File: config.mk
export PLATFORM = ihp-sg13g2
export DESIGN_NAME = pipe_rca_param
export DESIGN_NICKNAME = d
export VERILOG_FILES = /design/src/rtl/pipe_rca_param_pkg.sv /design/src/rtl/pipe_rca_param_slice.sv /design/src/rtl/pipe_rca_param.sv
export SDC_FILE = /design/constraint.sdc
export NUM_CORES = 1
export LEC_CHECK = 0
export ABC_AREA = 1
export BUFFER_PORTS_ARGS = -buffer_cell sg13g2_buf_2
export CAP_MARGIN = 40
export CELL_PAD_IN_SITES_DETAIL_PLACEMENT = 1
export CELL_PAD_IN_SITES_GLOBAL_PLACEMENT = 1
export CORE_MARGIN = 17
export CORE_UTILIZATION = 39
export CTS_CLUSTER_DIAMETER = 100
export CTS_CLUSTER_SIZE = 4
export DETAILED_ROUTE_END_ITERATION = 10
export PLACE_DENSITY = 0.69
export SLEW_MARGIN = 20
export SYNTH_ARGS = -nofsm -noshare
export SYNTH_HDL_FRONTEND = slang
export SYNTH_HIERARCHICAL = 1
export SYNTH_SLANG_ARGS = --single-unit
File: constraint.sdc
create_clock -name Clk -period 0.8 [get_ports Clk]
set_input_delay 0.16 -clock Clk [delete_from_list [all_inputs] [get_ports Clk]]
set_output_delay 0.16 -clock Clk [all_outputs]
set_load 0.02 [all_outputs]
File: src/rtl/pipe_rca_param_pkg.sv
// Shared helpers for the pipelined ripple-carry adder: stage/latency math,
// parameter legality check and the one-bit full adder the slices are built from.
package pipe_rca_param_pkg;

    function automatic int calc_stages(input int width, input int bps);
        return width / bps;
    endfunction

    // Capture stage, one stage per slice, then the output register.
    function automatic int calc_latency(input int width, input int bps);
        return width / bps + 1;
    endfunction

    function automatic bit params_ok(input int width, input int bps);
        return (width >= 1) && (bps >= 1) && ((width % bps) == 0);
    endfunction

    // Returns {carry_out, sum}.
    function automatic logic [1:0] fulladder(input logic a, input logic b, input logic c);
        return {(a & b) | (c & (a ^ b)), a ^ b ^ c};
    endfunction

endpackage

File: src/rtl/pipe_rca_param_slice.sv
// BPS-bit combinational ripple-carry slice built from chained full adders.
// Latency: none (purely combinational).
// Backpressure: none; the enclosing pipeline decides when results are registered.
module pipe_rca_param_slice
    import pipe_rca_param_pkg::*;
#(
    parameter int BPS = 2
) (
    input  logic [BPS-1:0] a,
    input  logic [BPS-1:0] b,
    input  logic           cin,
    output logic [BPS-1:0] s,
    output logic           cout,
    output logic           c_msb_in
);

    logic [BPS:0] c;

    always_comb begin
        c    = '0;
        s    = '0;
        c[0] = cin;
        for (int i = 0; i < BPS; i++) begin
            {c[i+1], s[i]} = fulladder(a[i], b[i], c[i]);
        end
    end

    assign cout     = c[BPS];
    assign c_msb_in = c[BPS-1];

endmodule

File: src/rtl/pipe_rca_param.sv
// Bit-sliced pipelined ripple-carry adder/subtractor with carry-out and signed overflow.
// Latency: WIDTH/BPS + 1 cycles from acceptance edge to out_valid; one beat per cycle.
// Backpressure: a held result (out_valid && !out_ready) freezes every stage and drops in_ready.
module pipe_rca_param
    import pipe_rca_param_pkg::*;
#(
    parameter int WIDTH = 8,
    parameter int BPS   = 2
) (
    input  logic             Clk,
    input  logic             Rst_n,
    input  logic             in_valid,
    output logic             in_ready,
    input  logic [WIDTH-1:0] A,
    input  logic [WIDTH-1:0] B,
    input  logic             Cin,
    input  logic             Sub,
    output logic             out_valid,
    input  logic             out_ready,
    output logic [WIDTH-1:0] Sum,
    output logic             Cout,
    output logic             Ovf
);

    localparam int STAGES  = calc_stages(WIDTH, BPS);
    localparam int LATENCY = calc_latency(WIDTH, BPS);
    localparam logic [WIDTH-1:0] SLICE_MASK = WIDTH'({BPS{1'b1}});

    if (!params_ok(WIDTH, BPS) || (LATENCY != STAGES + 1)) begin : g_param_err
        $error("pipe_rca_param: WIDTH must be >= 1 and a multiple of BPS");
    end

    logic             adv;
    // Operand skew chain: stage k still carries the bits slice k will consume.
    logic [WIDTH-1:0] a_q   [STAGES];
    logic [WIDTH-1:0] b_q   [STAGES];
    // Sum deskew chain: stage k holds the low k*BPS finished bits.
    logic [WIDTH-1:0] s_q   [1:STAGES];
    logic             c_q   [STAGES+1];
    logic             v_q   [STAGES+1];
    logic [BPS-1:0]   sl_s  [STAGES];
    logic [WIDTH-1:0] s_nxt [STAGES];
    logic [STAGES-1:0] sl_c;
    logic [STAGES-1:0] sl_m;
    logic             m_q;
    logic             unused_m;

    assign adv      = !(out_valid && !out_ready);
    assign in_ready = adv;
    assign unused_m = ^sl_m;

    for (genvar k = 0; k < STAGES; k++) begin : g_slice
        pipe_rca_param_slice #(.BPS(BPS)) u_slice (
            .a        (a_q[k][k*BPS +: BPS]),
            .b        (b_q[k][k*BPS +: BPS]),
            .cin      (c_q[k]),
            .s        (sl_s[k]),
            .cout     (sl_c[k]),
            .c_msb_in (sl_m[k])
        );

        if (k == 0) begin : g_first
            assign s_nxt[k] = WIDTH'(sl_s[k]);
        end else begin : g_rest
            assign s_nxt[k] = (s_q[k] & ~(SLICE_MASK << (k*BPS)))
                            | (WIDTH'(sl_s[k]) << (k*BPS));
        end
    end

    always_ff @(posedge Clk or negedge Rst_n) begin
        if (!Rst_n) begin
            for (int k = 0; k < STAGES; k++) begin
                a_q[k] <= '0;
                b_q[k] <= '0;
            end
            for (int k = 1; k <= STAGES; k++) begin
                s_q[k] <= '0;
            end
            for (int k = 0; k <= STAGES; k++) begin
                c_q[k] <= 1'b0;
                v_q[k] <= 1'b0;
            end
            m_q       <= 1'b0;
            out_valid <= 1'b0;
            Sum       <= '0;
            Cout      <= 1'b0;
            Ovf       <= 1'b0;
        end else if (adv) begin
            // Subtract is A + ~B + 1, so the inversion and forced carry happen at capture.
            a_q[0] <= A;
            b_q[0] <= B ^ {WIDTH{Sub}};
            c_q[0] <= Sub | Cin;
            v_q[0] <= in_valid;
            for (int k = 1; k < STAGES; k++) begin
                a_q[k] <= a_q[k-1];
                b_q[k] <= b_q[k-1];
            end
            for (int k = 0; k < STAGES; k++) begin
                c_q[k+1] <= sl_c[k];
                v_q[k+1] <= v_q[k];
                s_q[k+1] <= s_nxt[k];
            end
            m_q       <= sl_m[STAGES-1];
            out_valid <= v_q[STAGES];
            Sum       <= s_q[STAGES];
            Cout      <= c_q[STAGES];
            Ovf       <= m_q ^ c_q[STAGES];
        end
    end

endmodule

# [Word level (Yosys, flattened, before mapping)]
# Index checks and enable logic that the tools add are counted.
# Widths: inputs -> output; s select.
[totals] out_inout_bits=12 word_cells=76 register_bits=106
[classes] n_bitwise=46 n_reduce_logical=3
[op_table] op="$xor 1x1->1" count=17
[op_table] op="$and 1x1->1" count=16
[op_table] op="$or 1x1->1" count=9
[op_table] op="$or 6x8->8" count=1
[op_table] op="$xor 8x8->8" count=1
[op_table] op="$or 4x6->6" count=1
[op_table] op="$or 2x4->4" count=1
[op_table] op="$logic_not 1->1" count=2
[op_table] op="$logic_and 1x1->1" count=1

# [Logic depth before layout (Yosys ltp)]
# Gate-level depths: netlist of run 1.
[logic_depth] depth_word=5 mapped_depth=7

# [Cells and area by module]
# The synthesis of run 1 kept the hierarchy.
[modules_own_cells] module="pipe_rca_param" instances=1 area_per_inst_um2=6143.6 cells_per_inst=330
[modules_own_cells] module="pipe_rca_param_slice" instances=4 area_per_inst_um2=139.7 cells_per_inst=17

# [Worst setup path before layout of run 1]
# Ideal clock, no wire load.
[synth_path] path_type="register -> register" start="register out_valid" end="register Sum[0]" t_required_ns=0.674 t_arrival_ns=0.631 path_slack_ns=0.043 stages_incl_launch_ff=6 setup_time_ns=0.126 cell_sequence="dfrbpq_1 > nor2b_2 > buf_8 > buf_8 > nand2_1 > o21ai_1"
[synth_between] elab_chain_len=1
[synth_rtl] item="start, declared" line="pipe_rca_param.sv:18" rtl="output logic out_valid,"
[synth_rtl] item="start signal, assigned" line="pipe_rca_param.sv:104" rtl="out_valid <= v_q[STAGES];"
[synth_rtl] item="$logic_and 1x1->1" line="pipe_rca_param.sv:48" rtl="assign adv = !(out_valid && !out_ready);"
[synth_rtl] item="end signal, assigned" line="pipe_rca_param.sv:105" rtl="Sum <= s_q[STAGES];"
[synth_rtl] item="end, declared" line="pipe_rca_param.sv:20" rtl="output logic [WIDTH-1:0] Sum,"
# No other way between the ends.
# A chain may end at the register's enable or synchronous reset.

# [Worst setup path after layout of run 1]
[layout_path] start="register out_valid" end="output in_ready"
[layout_between] elab_chain_len=2
[layout_rtl] item="$logic_and 1x1->1" line="pipe_rca_param.sv:48"
[layout_rtl] item="$logic_not 1->1" line="pipe_rca_param.sv:48"
[layout_rtl] item="end, declared" line="pipe_rca_param.sv:13" rtl="output logic in_ready,"
# No other way between the ends.

==> results.sh, run 1 <==
export IMPL_synth_compound_area_share_pct=10.8
export IMPL_crit_type="reg -> out"
export IMPL_rows=34
export IMPL_io_pins=34
export IMPL_ff2ff_path_depth=6
export IMPL_crit_path_end_kind="output port"
export IMPL_grt_antenna_before_repair=0
export IMPL_synth_comb_area_leader="simple AND/OR/NAND/NOR gates"
export IMPL_finalHoldViolCount=0
export IMPL_synth_xor_area_share_pct=3.68
export IMPL_relSlewSlack_pct=92.3
export IMPL_setup_slack_ns=-0.194
export IMPL_drt_total_wl_mm=10.4
export IMPL_grt_max_degree=17
export IMPL_root_buffer="buf_4"
export IMPL_yosysSeqAreaShare_pct=59.9
export IMPL_fillCellCount=1122
export IMPL_drv_fanout=1
export IMPL_drt_pass1_iter_count=4
export IMPL_hp_class="in -> reg"
export IMPL_pwr_share_comb_pct=28.1
export IMPL_area_growth_pct=26.7
export IMPL_p_sw_mw=3.81
export IMPL_fp_dieW_um=165
export IMPL_synth_simple_area_share_pct=15.5
export IMPL_io_buffer_count=33
export IMPL_overflow=0
export IMPL_gp_congestion=0.480
export IMPL_via_count=2664
export IMPL_wl_metal3_mm=4.15
export IMPL_dp_slack_ns=-0.0621
export IMPL_synthDominantCellAreaShare_pct=59.9
export IMPL_cts_max_level=4
export IMPL_regArea_sq_mm=0.00404
export IMPL_synthCells=398
export IMPL_period_minus_slack_ns=0.994
export IMPL_die_h_um=165
export IMPL_start_util_pct=39.9
export IMPL_ir_worst_vdd_v=0.0216
export IMPL_metal2_length_mm=6.22
export IMPL_synthesis_nets=420
export IMPL_final_layout_size_suffix_gt1_share_pct=23.6
export IMPL_finalClockSkew_ns=0.00385
export IMPL_path_clk_slew_ns=0.04
export IMPL_yosys_top_cells_area="dfrbpq_1, nand2_1, o21ai_1"
export IMPL_cp_arrival_ns=0.83
export IMPL_taps=0
export IMPL_cp_required_ns=0.64
export IMPL_syn_avg_cell_area_sq_um=16.8
export IMPL_ys_warn_count=7
export IMPL_ant_nets=0
export IMPL_outcome="finished, violations left"
export IMPL_synth_area_sq_mm=0.00670
export IMPL_switching_share_pct=24.3
export IMPL_drc=0
export IMPL_drv_cap=0
export IMPL_total_power_mw=15.7
export IMPL_nets=528
export IMPL_fmax_mhz=1010
export IMPL_finalSetupViolCount=64
export IMPL_clockBufferDepth=2
export IMPL_diodes=0
export IMPL_coreArea_sq_mm=0.0168
export IMPL_track_usage_pct=5.54
export IMPL_vias_per_cell=5.14
export IMPL_maxSlewViolCount=0
export IMPL_p_per_area_mw_per_mm2=1850
export IMPL_yosys_area_top_type="dfrbpq_1"
export IMPL_fin_setup_tns_ns=-3.68
export IMPL_die_area_sq_mm=0.0273
export IMPL_synth_area_mux_share_pct=0
export IMPL_drt_iter0_markers=83
export IMPL_clk_latency_ns=0.34
export IMPL_cts_tree="done"
export IMPL_wl_per_cell_um=20.0
export IMPL_fin_crit_sh_pct=124
export IMPL_route_metal4_wl_um=4
export IMPL_numCtsBuffers=17
export IMPL_multi_input_area_sq_mm=0.00202
export IMPL_grt_pass1_wl_mm=17.1
export IMPL_critical_path_startpoint_type="flop"
export IMPL_p_int_mw=11.9
export IMPL_p_leak_nw=530
export IMPL_tightest_slew_ns=0.194
export IMPL_cts_sinks=82
export IMPL_clockPowerShare_pct=17.1
export IMPL_place_hpwl_mm=7.52
export IMPL_rsz0062_at_grt="yes"
export IMPL_ys_ff_latch=82
export IMPL_cp_max_fo=2
export IMPL_holdPathStages=3
export IMPL_seqPwrFrac_pct=54.9
export IMPL_grt_pass1_vias=2981
export IMPL_ys_types=15
export IMPL_violations="fanout limit, setup timing"
-- sequential cells by signal, indices dropped and copies added (netlist names) --
register / flops
Cout: 1
Ovf: 1
Sum: 8
a_q: 20
b_q: 20
c_q: 5
m_q: 1
out_valid: 1
s_q: 20
v_q: 5
-- per-stage QoR --
step	area [sq um]	hold slack, ns	utilization [%]	std cells
6_report	8500	0.0213	50.6	518
5_1_grt	8500	0.0115	50.6	518
4_1_cts	8240	0.00558	49.1	513
3_5_place_dp	7390	0.279	44.1	468
3_3_place_gp	7390	0.275	44.1	468
2_1_floorplan	6700	0.257	-	398
-- cells in the mapped netlist, drive strengths merged --
| cell | count |
|---|---|
| a21oi | 4 |
| nand2b | 1 |
| xor2 | 13 |
| nor2 | 9 |
| xnor2 | 4 |
| o21ai | 76 |
| nand2 | 128 |
| dfrbpq | 82 |
| buf | 19 |
| nor2b | 1 |
| inv | 61 |
-- cell families (layout without fill, tap and decap cells) --
group	Yosys count	count (layout)
buf+inv	80	200
compound gates	80	80
flops	82	82
simple gates	139	139
xor+xnor	17	17
-- power groups by stage --
stage / Sequential (mW) / Combinational, mW / Clock, mW
finish: 8.61 / 4.40 / 2.68
CTS: 8.60 / 4.03 / 2.75
floorplan: 8.59 / 2.46 / 0
global placement: 8.55 / 3.46 / 0
global route: 8.75 / 4.94 / 2.94
detailed placement: 8.60 / 3.61 / 0
-- worst max-delay path, cell delays in order, from the launching register on --
cell	delay, ns
dfrbpq_2	0.19
nand2b_2	0.07
buf_8	0.10
buf_16	0.07
buf_16	0.07
-- per-layer routing --
| layer | part of all wire [%] | track usage, % |
|---|---|---|
| Metal2 | 60 | 14.7 |
| Metal3 | 40 | 8.23 |
| Metal4 | 0.039 | 0 |
| Metal5 | 0 | 0 |
-- worst paths after layout --
check / startpoint / endpoint / slack, ns
worst max-delay path: out_valid$_DFFE_PN0N_ / in_ready / -0.19
worst min-delay path: Cin / c_q[4]$_DFFE_PN0N_ / 0.02
worst max register to register: out_valid$_DFFE_PN0N_ / b_q[13]$_DFFE_PN0N_ / -0.11
worst min register to register: v_q[1]$_DFFE_PN0N_ / v_q[0]$_DFFE_PN0N_ / 0.29
max in group asynchronous: Rst_n / s_q[8]$_DFFE_PN0N_ / 0.47
min in group asynchronous: Rst_n / out_valid$_DFFE_PN0N_ / 0.13
-- area by class of cell --
| cell class | instances | share of cell area, % |
|---|---|---|
| flip-flops and latches | 82 | 47.5 |
| multi-input cells | 236 | 23.7 |
| repair buffers | 108 | 19.2 |
| clock buffers | 17 | 4.61 |
| inverters | 61 | 3.99 |
| clock inverters | 14 | 0.897 |
-- cells in the final DEF, fill, tap and decap left out, drive strengths merged --
| master | count |
|---|---|
| a21oi | 4 |
| buf | 116 |
| dfrbpq | 82 |
| dlygate4sd3 | 9 |
| inv | 75 |
| nand2 | 128 |
| nand2b | 1 |
| nor2 | 9 |
| nor2b | 1 |
| o21ai | 76 |
| xnor2 | 4 |
| xor2 | 13 |
-- timing repair --
item,in CTS,in global routing
hold endpoints to repair,9,0
hold buffers,9,0
pin swaps,0,2
setup buffers,5,5
gates cloned,0,0
resized for setup,31,27
endpoints found under the setup margin,35,90
Power figures use the tool's default switching activity.
==> run 2, diff against run 1 <==
- BUFFER_PORTS_ARGS: -buffer_cell sg13g2_buf_2 -> not set
- DONT_BUFFER_PORTS: not set -> 1
- GPL_ROUTABILITY_DRIVEN: not set -> 0
- PLACE_DENSITY: 0.69 -> 0.66
- clock period: 0.8 -> 1.1 ns (I/O delays scaled with it)
==> results.sh, run 2 (synthesis gave the netlist of run 1 again) <==
export IMPL_drt_total_wl_mm=9.85
export IMPL_numCtsBuffers=17
export IMPL_relSlewSlack_pct=91.1
export IMPL_total_power_mw=10.4
export IMPL_violations="hold timing, fanout limit"
export IMPL_cts_sinks=82
export IMPL_clockBufferDepth=2
export IMPL_crit_type="reg -> out"
export IMPL_rrSetupSlack_ns=0.13
export IMPL_cp_slowest_stage_delay_ns=0.20
export IMPL_p_per_area_mw_per_mm2=1410
export IMPL_track_usage_pct=5.40
export IMPL_finalSetupViolCount=0
export IMPL_drc=0
export IMPL_vias_per_cell=5.47
export IMPL_rows=34
export IMPL_stdcell_count=458
export IMPL_hold_slack_ns=-0.0159
export IMPL_layout_commonest_cell="nand2_1"
export IMPL_layout_common_cells="nand2_1, dfrbpq_1, o21ai_1, inv_1, buf_1"
export IMPL_grt_pass1_vias=2760
export IMPL_p_leak_nw=590
export IMPL_fin_setup_tns_ns=0
export IMPL_cp_slowest_cell="dfrbpq_1"
export IMPL_nets=468
export IMPL_fin_crit_sh_pct=94.4
export IMPL_finalClockSkew_ns=0.0119
export IMPL_drt_iter0_markers=128
export IMPL_io_buffer_count=0
export IMPL_grt_antenna_before_repair=0
export IMPL_fillCellCount=1147
export IMPL_hp_class="in -> async"
export IMPL_cp_max_fo=7
export IMPL_area_growth_pct=9.80
export IMPL_dp_slack_ns=0.177
export IMPL_die_h_um=165
export IMPL_cp_arrival_ns=0.82
export IMPL_path_clk_slew_ns=0.04
export IMPL_largestRegisters="a_q x20, b_q x20, s_q x20"
export IMPL_cts_max_level=4
export IMPL_period_minus_slack_ns=1.04
export IMPL_ir_worst_vdd_v=0.0137
export IMPL_io_pins=34
export IMPL_fmax_mhz=963
export IMPL_place_hpwl_mm=6.70
export IMPL_maxSlewViolCount=0
export IMPL_tightest_slew_ns=0.222
export IMPL_fp_dieW_um=165
export IMPL_cp_required_ns=0.88
export IMPL_grt_max_degree=83
export IMPL_final_layout_size_suffix_gt1_share_pct=8.73
export IMPL_setup_slack_ns=0.0616
export IMPL_coreArea_sq_mm=0.0168
export IMPL_diodes=0
export IMPL_critical_path_startpoint_type="flop"
export IMPL_outcome="finished, violations left"
export IMPL_clk_latency_ns=0.34
export IMPL_via_count=2504
export IMPL_finalHoldViolCount=5
export IMPL_wl_per_cell_um=21.5
export IMPL_drt_pass1_iter_count=4
export IMPL_path_cells="nand2b_2 > buf_4 > buf_2"
export IMPL_overflow=0
export IMPL_die_area_sq_mm=0.0273
export IMPL_grt_pass1_wl_mm=16.5
export IMPL_cts_tree="done"
export IMPL_placed_cells=414
export IMPL_drv_fanout=1
export IMPL_root_buffer="buf_4"
export IMPL_start_util_pct=39.9
export IMPL_ant_nets=0
export IMPL_taps=0
export IMPL_rsz0062_at_grt="no"
export IMPL_crit_path_end_kind="output port"
export IMPL_drv_cap=0
run 2: changes by cell type in the layout (fill, tap and decap cells not counted), moves of 3 or more:
cell           before  now
buf_8              53   18
buf_2              41    8
dfrbpq_1           71   82
dfrbpq_2           11    0
buf_1              17   23
dlygate4sd3_1       9   12
run 2: worst paths after layout:
path,from,end,cells after the start
worst min-delay path,Rst_n,s_q[7]$_DFFE_PN0N_,0
worst min register to register,a_q[23]$_DFFE_PN0N_,a_q[15]$_DFFE_PN0N_,2
worst max register to register,out_valid$_DFFE_PN0N_,s_q[9]$_DFFE_PN0N_,6
max in group asynchronous,Rst_n,v_q[0]$_DFFE_PN0N_,1
min in group Clk,Sub,c_q[4]$_DFFE_PN0N_,2
worst max-delay path,out_valid$_DFFE_PN0N_,in_ready,3
run 2: worst max-delay path: cells and delay by family, from the launching register on:
family,cells,cell delay [ns]
buf+inv,2,0.22
simple gates,1,0.07
flops,1,0.20
run 2: timing repair:
| item | 4_1_cts | 5_1_grt |
|---|---|---|
| resized for setup | 0 | 0 |
| hold endpoints to repair | 9 | 10 |
| setup endpoints to repair | 1 | 0 |
| hold buffers | 9 | 3 |
| setup buffers | 1 | 0 |
run 2: per-layer routing:
layer   routed length (um)  up-vias  GRT usage, %
Metal5                   0        -             0
Metal4                   8        0             0
Metal3                4250        4          8.67
Metal2                5590     1110          13.5
Metal1                   -     1390             -
run 2: metrics by stage:
stage | cell area [sq um] | utilization [%]
2_1_floorplan | 6700 | -
3_3_place_gp | 6690 | 39.9
3_5_place_dp | 6690 | 39.9
4_1_cts | 7310 | 43.6
5_1_grt | 7360 | 43.9
6_report | 7360 | 43.9
run 2: area by class of cell:
type,count,area (sq um),area share [%]
clock inverter,14,76.2,1.04
inverter,61,339,4.61
clock buffer,17,392,5.33
sequential,82,4020,54.6
multi-input combinational,236,2010,27.3
timing repair buffer,48,526,7.15
run 2: power breakdown:
part	total (mW)	switching (mW)	internal (mW)
sequential	6.32	0.516	5.80
combinational	2.14	1.23	0.901
clock	1.94	0.805	1.14
total	10.4	2.55	7.84
==> run 3, diff against run 2 <==
- HOLD_SLACK_MARGIN: not set -> 0.12
==> results.sh, run 3 (synthesis gave the netlist of run 1 again) <==
export IMPL_vias_per_cell=5.44
export IMPL_nets=484
export IMPL_switching_share_pct=24.5
export IMPL_p_per_area_mw_per_mm2=1370
export IMPL_cp_max_fo=7
export IMPL_layout_common_cells="nand2_1, dfrbpq_1, o21ai_1, inv_1, dlygate4sd3_1"
export IMPL_grt_antenna_before_repair=0
export IMPL_drv_cap=0
export IMPL_drv_fanout=1
export IMPL_cp_slowest_stage_delay_ns=0.20
export IMPL_area_growth_pct=13.7
export IMPL_drc=0
export IMPL_fillCellCount=1139
export IMPL_violations="hold timing, fanout limit"
export IMPL_clockPowerShare_pct=18.6
export IMPL_drt_pass1_iter_count=4
export IMPL_wl_metal3_mm=4.25
export IMPL_cp_slowest_cell="dfrbpq_1"
export IMPL_stdcell_count=474
export IMPL_die_area_sq_mm=0.0273
export IMPL_drt_iter0_markers=132
export IMPL_critical_path_startpoint_type="flop"
export IMPL_pwr_share_comb_pct=20.9
export IMPL_hp_class="in -> async"
export IMPL_cts_sinks=82
export IMPL_die_h_um=165
export IMPL_grt_pass1_wl_mm=17.2
export IMPL_grt_pass1_vias=2844
export IMPL_finalClockSkew_ns=0.0123
export IMPL_ctsResizeCount=0
export IMPL_ant_nets=0
export IMPL_taps=0
export IMPL_relSlewSlack_pct=91.5
export IMPL_ir_worst_vdd_v=0.0136
export IMPL_multi_input_area_sq_mm=0.00201
export IMPL_maxSlewViolCount=0
export IMPL_diodes=0
export IMPL_wl_per_cell_um=21.2
export IMPL_clk_latency_ns=0.34
export IMPL_path_clk_slew_ns=0.03
export IMPL_coreArea_sq_mm=0.0168
export IMPL_setup_slack_ns=0.0631
export IMPL_cp_arrival_ns=0.82
export IMPL_tightest_slew_ns=0.213
export IMPL_cp_required_ns=0.88
export IMPL_largestRegisters="a_q x20, b_q x20, s_q x20"
export IMPL_p_int_mw=7.88
export IMPL_crit_type="reg -> out"
export IMPL_via_count=2578
export IMPL_io_buffer_count=0
export IMPL_finalHoldViolCount=6
export IMPL_drt_total_wl_mm=10.0
export IMPL_layout_commonest_cell="nand2_1"
export IMPL_p_leak_nw=578
export IMPL_root_buffer="buf_4"
export IMPL_fmax_mhz=964
export IMPL_numCtsBuffers=17
export IMPL_p_sw_mw=2.55
export IMPL_rsz0062_at_grt="no"
export IMPL_track_usage_pct=5.59
export IMPL_postCtsHoldBufs=28
export IMPL_regArea_sq_mm=0.00402
export IMPL_period_minus_slack_ns=1.04
export IMPL_path_cells="nand2b_2 > buf_4 > buf_2"
export IMPL_fin_setup_tns_ns=0
export IMPL_place_hpwl_mm=6.70
export IMPL_clockBufferDepth=2
export IMPL_dp_slack_ns=0.177
export IMPL_io_pins=34
export IMPL_route_metal4_wl_um=89
export IMPL_start_util_pct=39.9
export IMPL_fin_crit_sh_pct=94.3
export IMPL_overflow=0
export IMPL_seqPwrFrac_pct=60.5
export IMPL_cts_max_level=4
export IMPL_placed_cells=414
export IMPL_finalSetupViolCount=0
export IMPL_fp_dieW_um=165
export IMPL_grt_max_degree=83
export IMPL_hold_slack_ns=-0.0148
export IMPL_final_layout_size_suffix_gt1_share_pct=8.44
export IMPL_crit_path_end_kind="output port"
export IMPL_rows=34
export IMPL_outcome="finished, violations left"
export IMPL_cts_tree="done"
export IMPL_metal2_length_mm=5.70
## run 3: cell count changes in the layout (fill, tap and decap cells not counted)
cell and delta:
dlygate4sd3_1 +16
## run 3: power by group through the flow
stage	combinational [mW]	sequential, mW	clock (mW)
3_3_place_gp	2.02	6.35	0
6_report	2.18	6.32	1.94
2_1_floorplan	1.79	6.25	0
5_1_grt	2.54	6.43	2.14
3_5_place_dp	2.11	6.38	0
4_1_cts	2.22	6.34	2.00
## run 3: final timing paths
| path | start | to | slack (ns) | cells after the start |
|---|---|---|---|---|
| min reg2reg | a_q[23]$_DFFE_PN0N_ | a_q[15]$_DFFE_PN0N_ | 0.28 | 2 |
| max | out_valid$_DFFE_PN0N_ | in_ready | 0.06 | 3 |
| max in group asynchronous | Rst_n | a_q[19]$_DFFE_PN0N_ | 1.05 | 0 |
| max reg2reg | out_valid$_DFFE_PN0N_ | s_q[9]$_DFFE_PN0N_ | 0.13 | 6 |
| min in group Clk | out_ready | out_valid$_DFFE_PN0N_ | 0.24 | 3 |
| min | Rst_n | Sum[7]$_DFFE_PN0N_ | -0.01 | 0 |
## run 3: layout make-up
| cell class | count | area share, % |
|---|---|---|
| sequential | 82 | 52.7 |
| clock inverter | 14 | 1.00 |
| inverter | 61 | 4.45 |
| clock buffer | 17 | 5.14 |
| timing repair buffer | 64 | 10.3 |
| multi-input combinational | 236 | 26.4 |
## run 3: critical path, delay by kind of cell, from the launching register on
family | cells | cell delay (ns)
buf+inv | 2 | 0.22
flops | 1 | 0.20
simple gates | 1 | 0.07
## run 3: timing repair
item	4_1_cts	5_1_grt
setup endpoints to repair	1	0
setup buffers	1	0
endpoints found under the hold margin	103	82
## run 3: layer usage
layer   vias to the layer above  part of all wire (%)  GRT usage, %
Metal3                       12                    42          8.70
Metal5                        -                     0             0
Metal4                        0                  0.89             0
Metal1                     1423                     -             -
Metal2                     1143                    57          14.3
## run 3: through the flow
step           cell area, sq um  hold WS, ns  total power [mW]  utilization (%)
2_1_floorplan              6700        0.267              8.04                -
4_1_cts                    7620       0.0161              10.6             45.4
3_5_place_dp               6690        0.279              8.48             39.9
5_1_grt                    7620     -0.00832              11.1             45.4
3_3_place_gp               6690        0.274              8.37             39.9
6_report                   7620      -0.0148              10.4             45.4
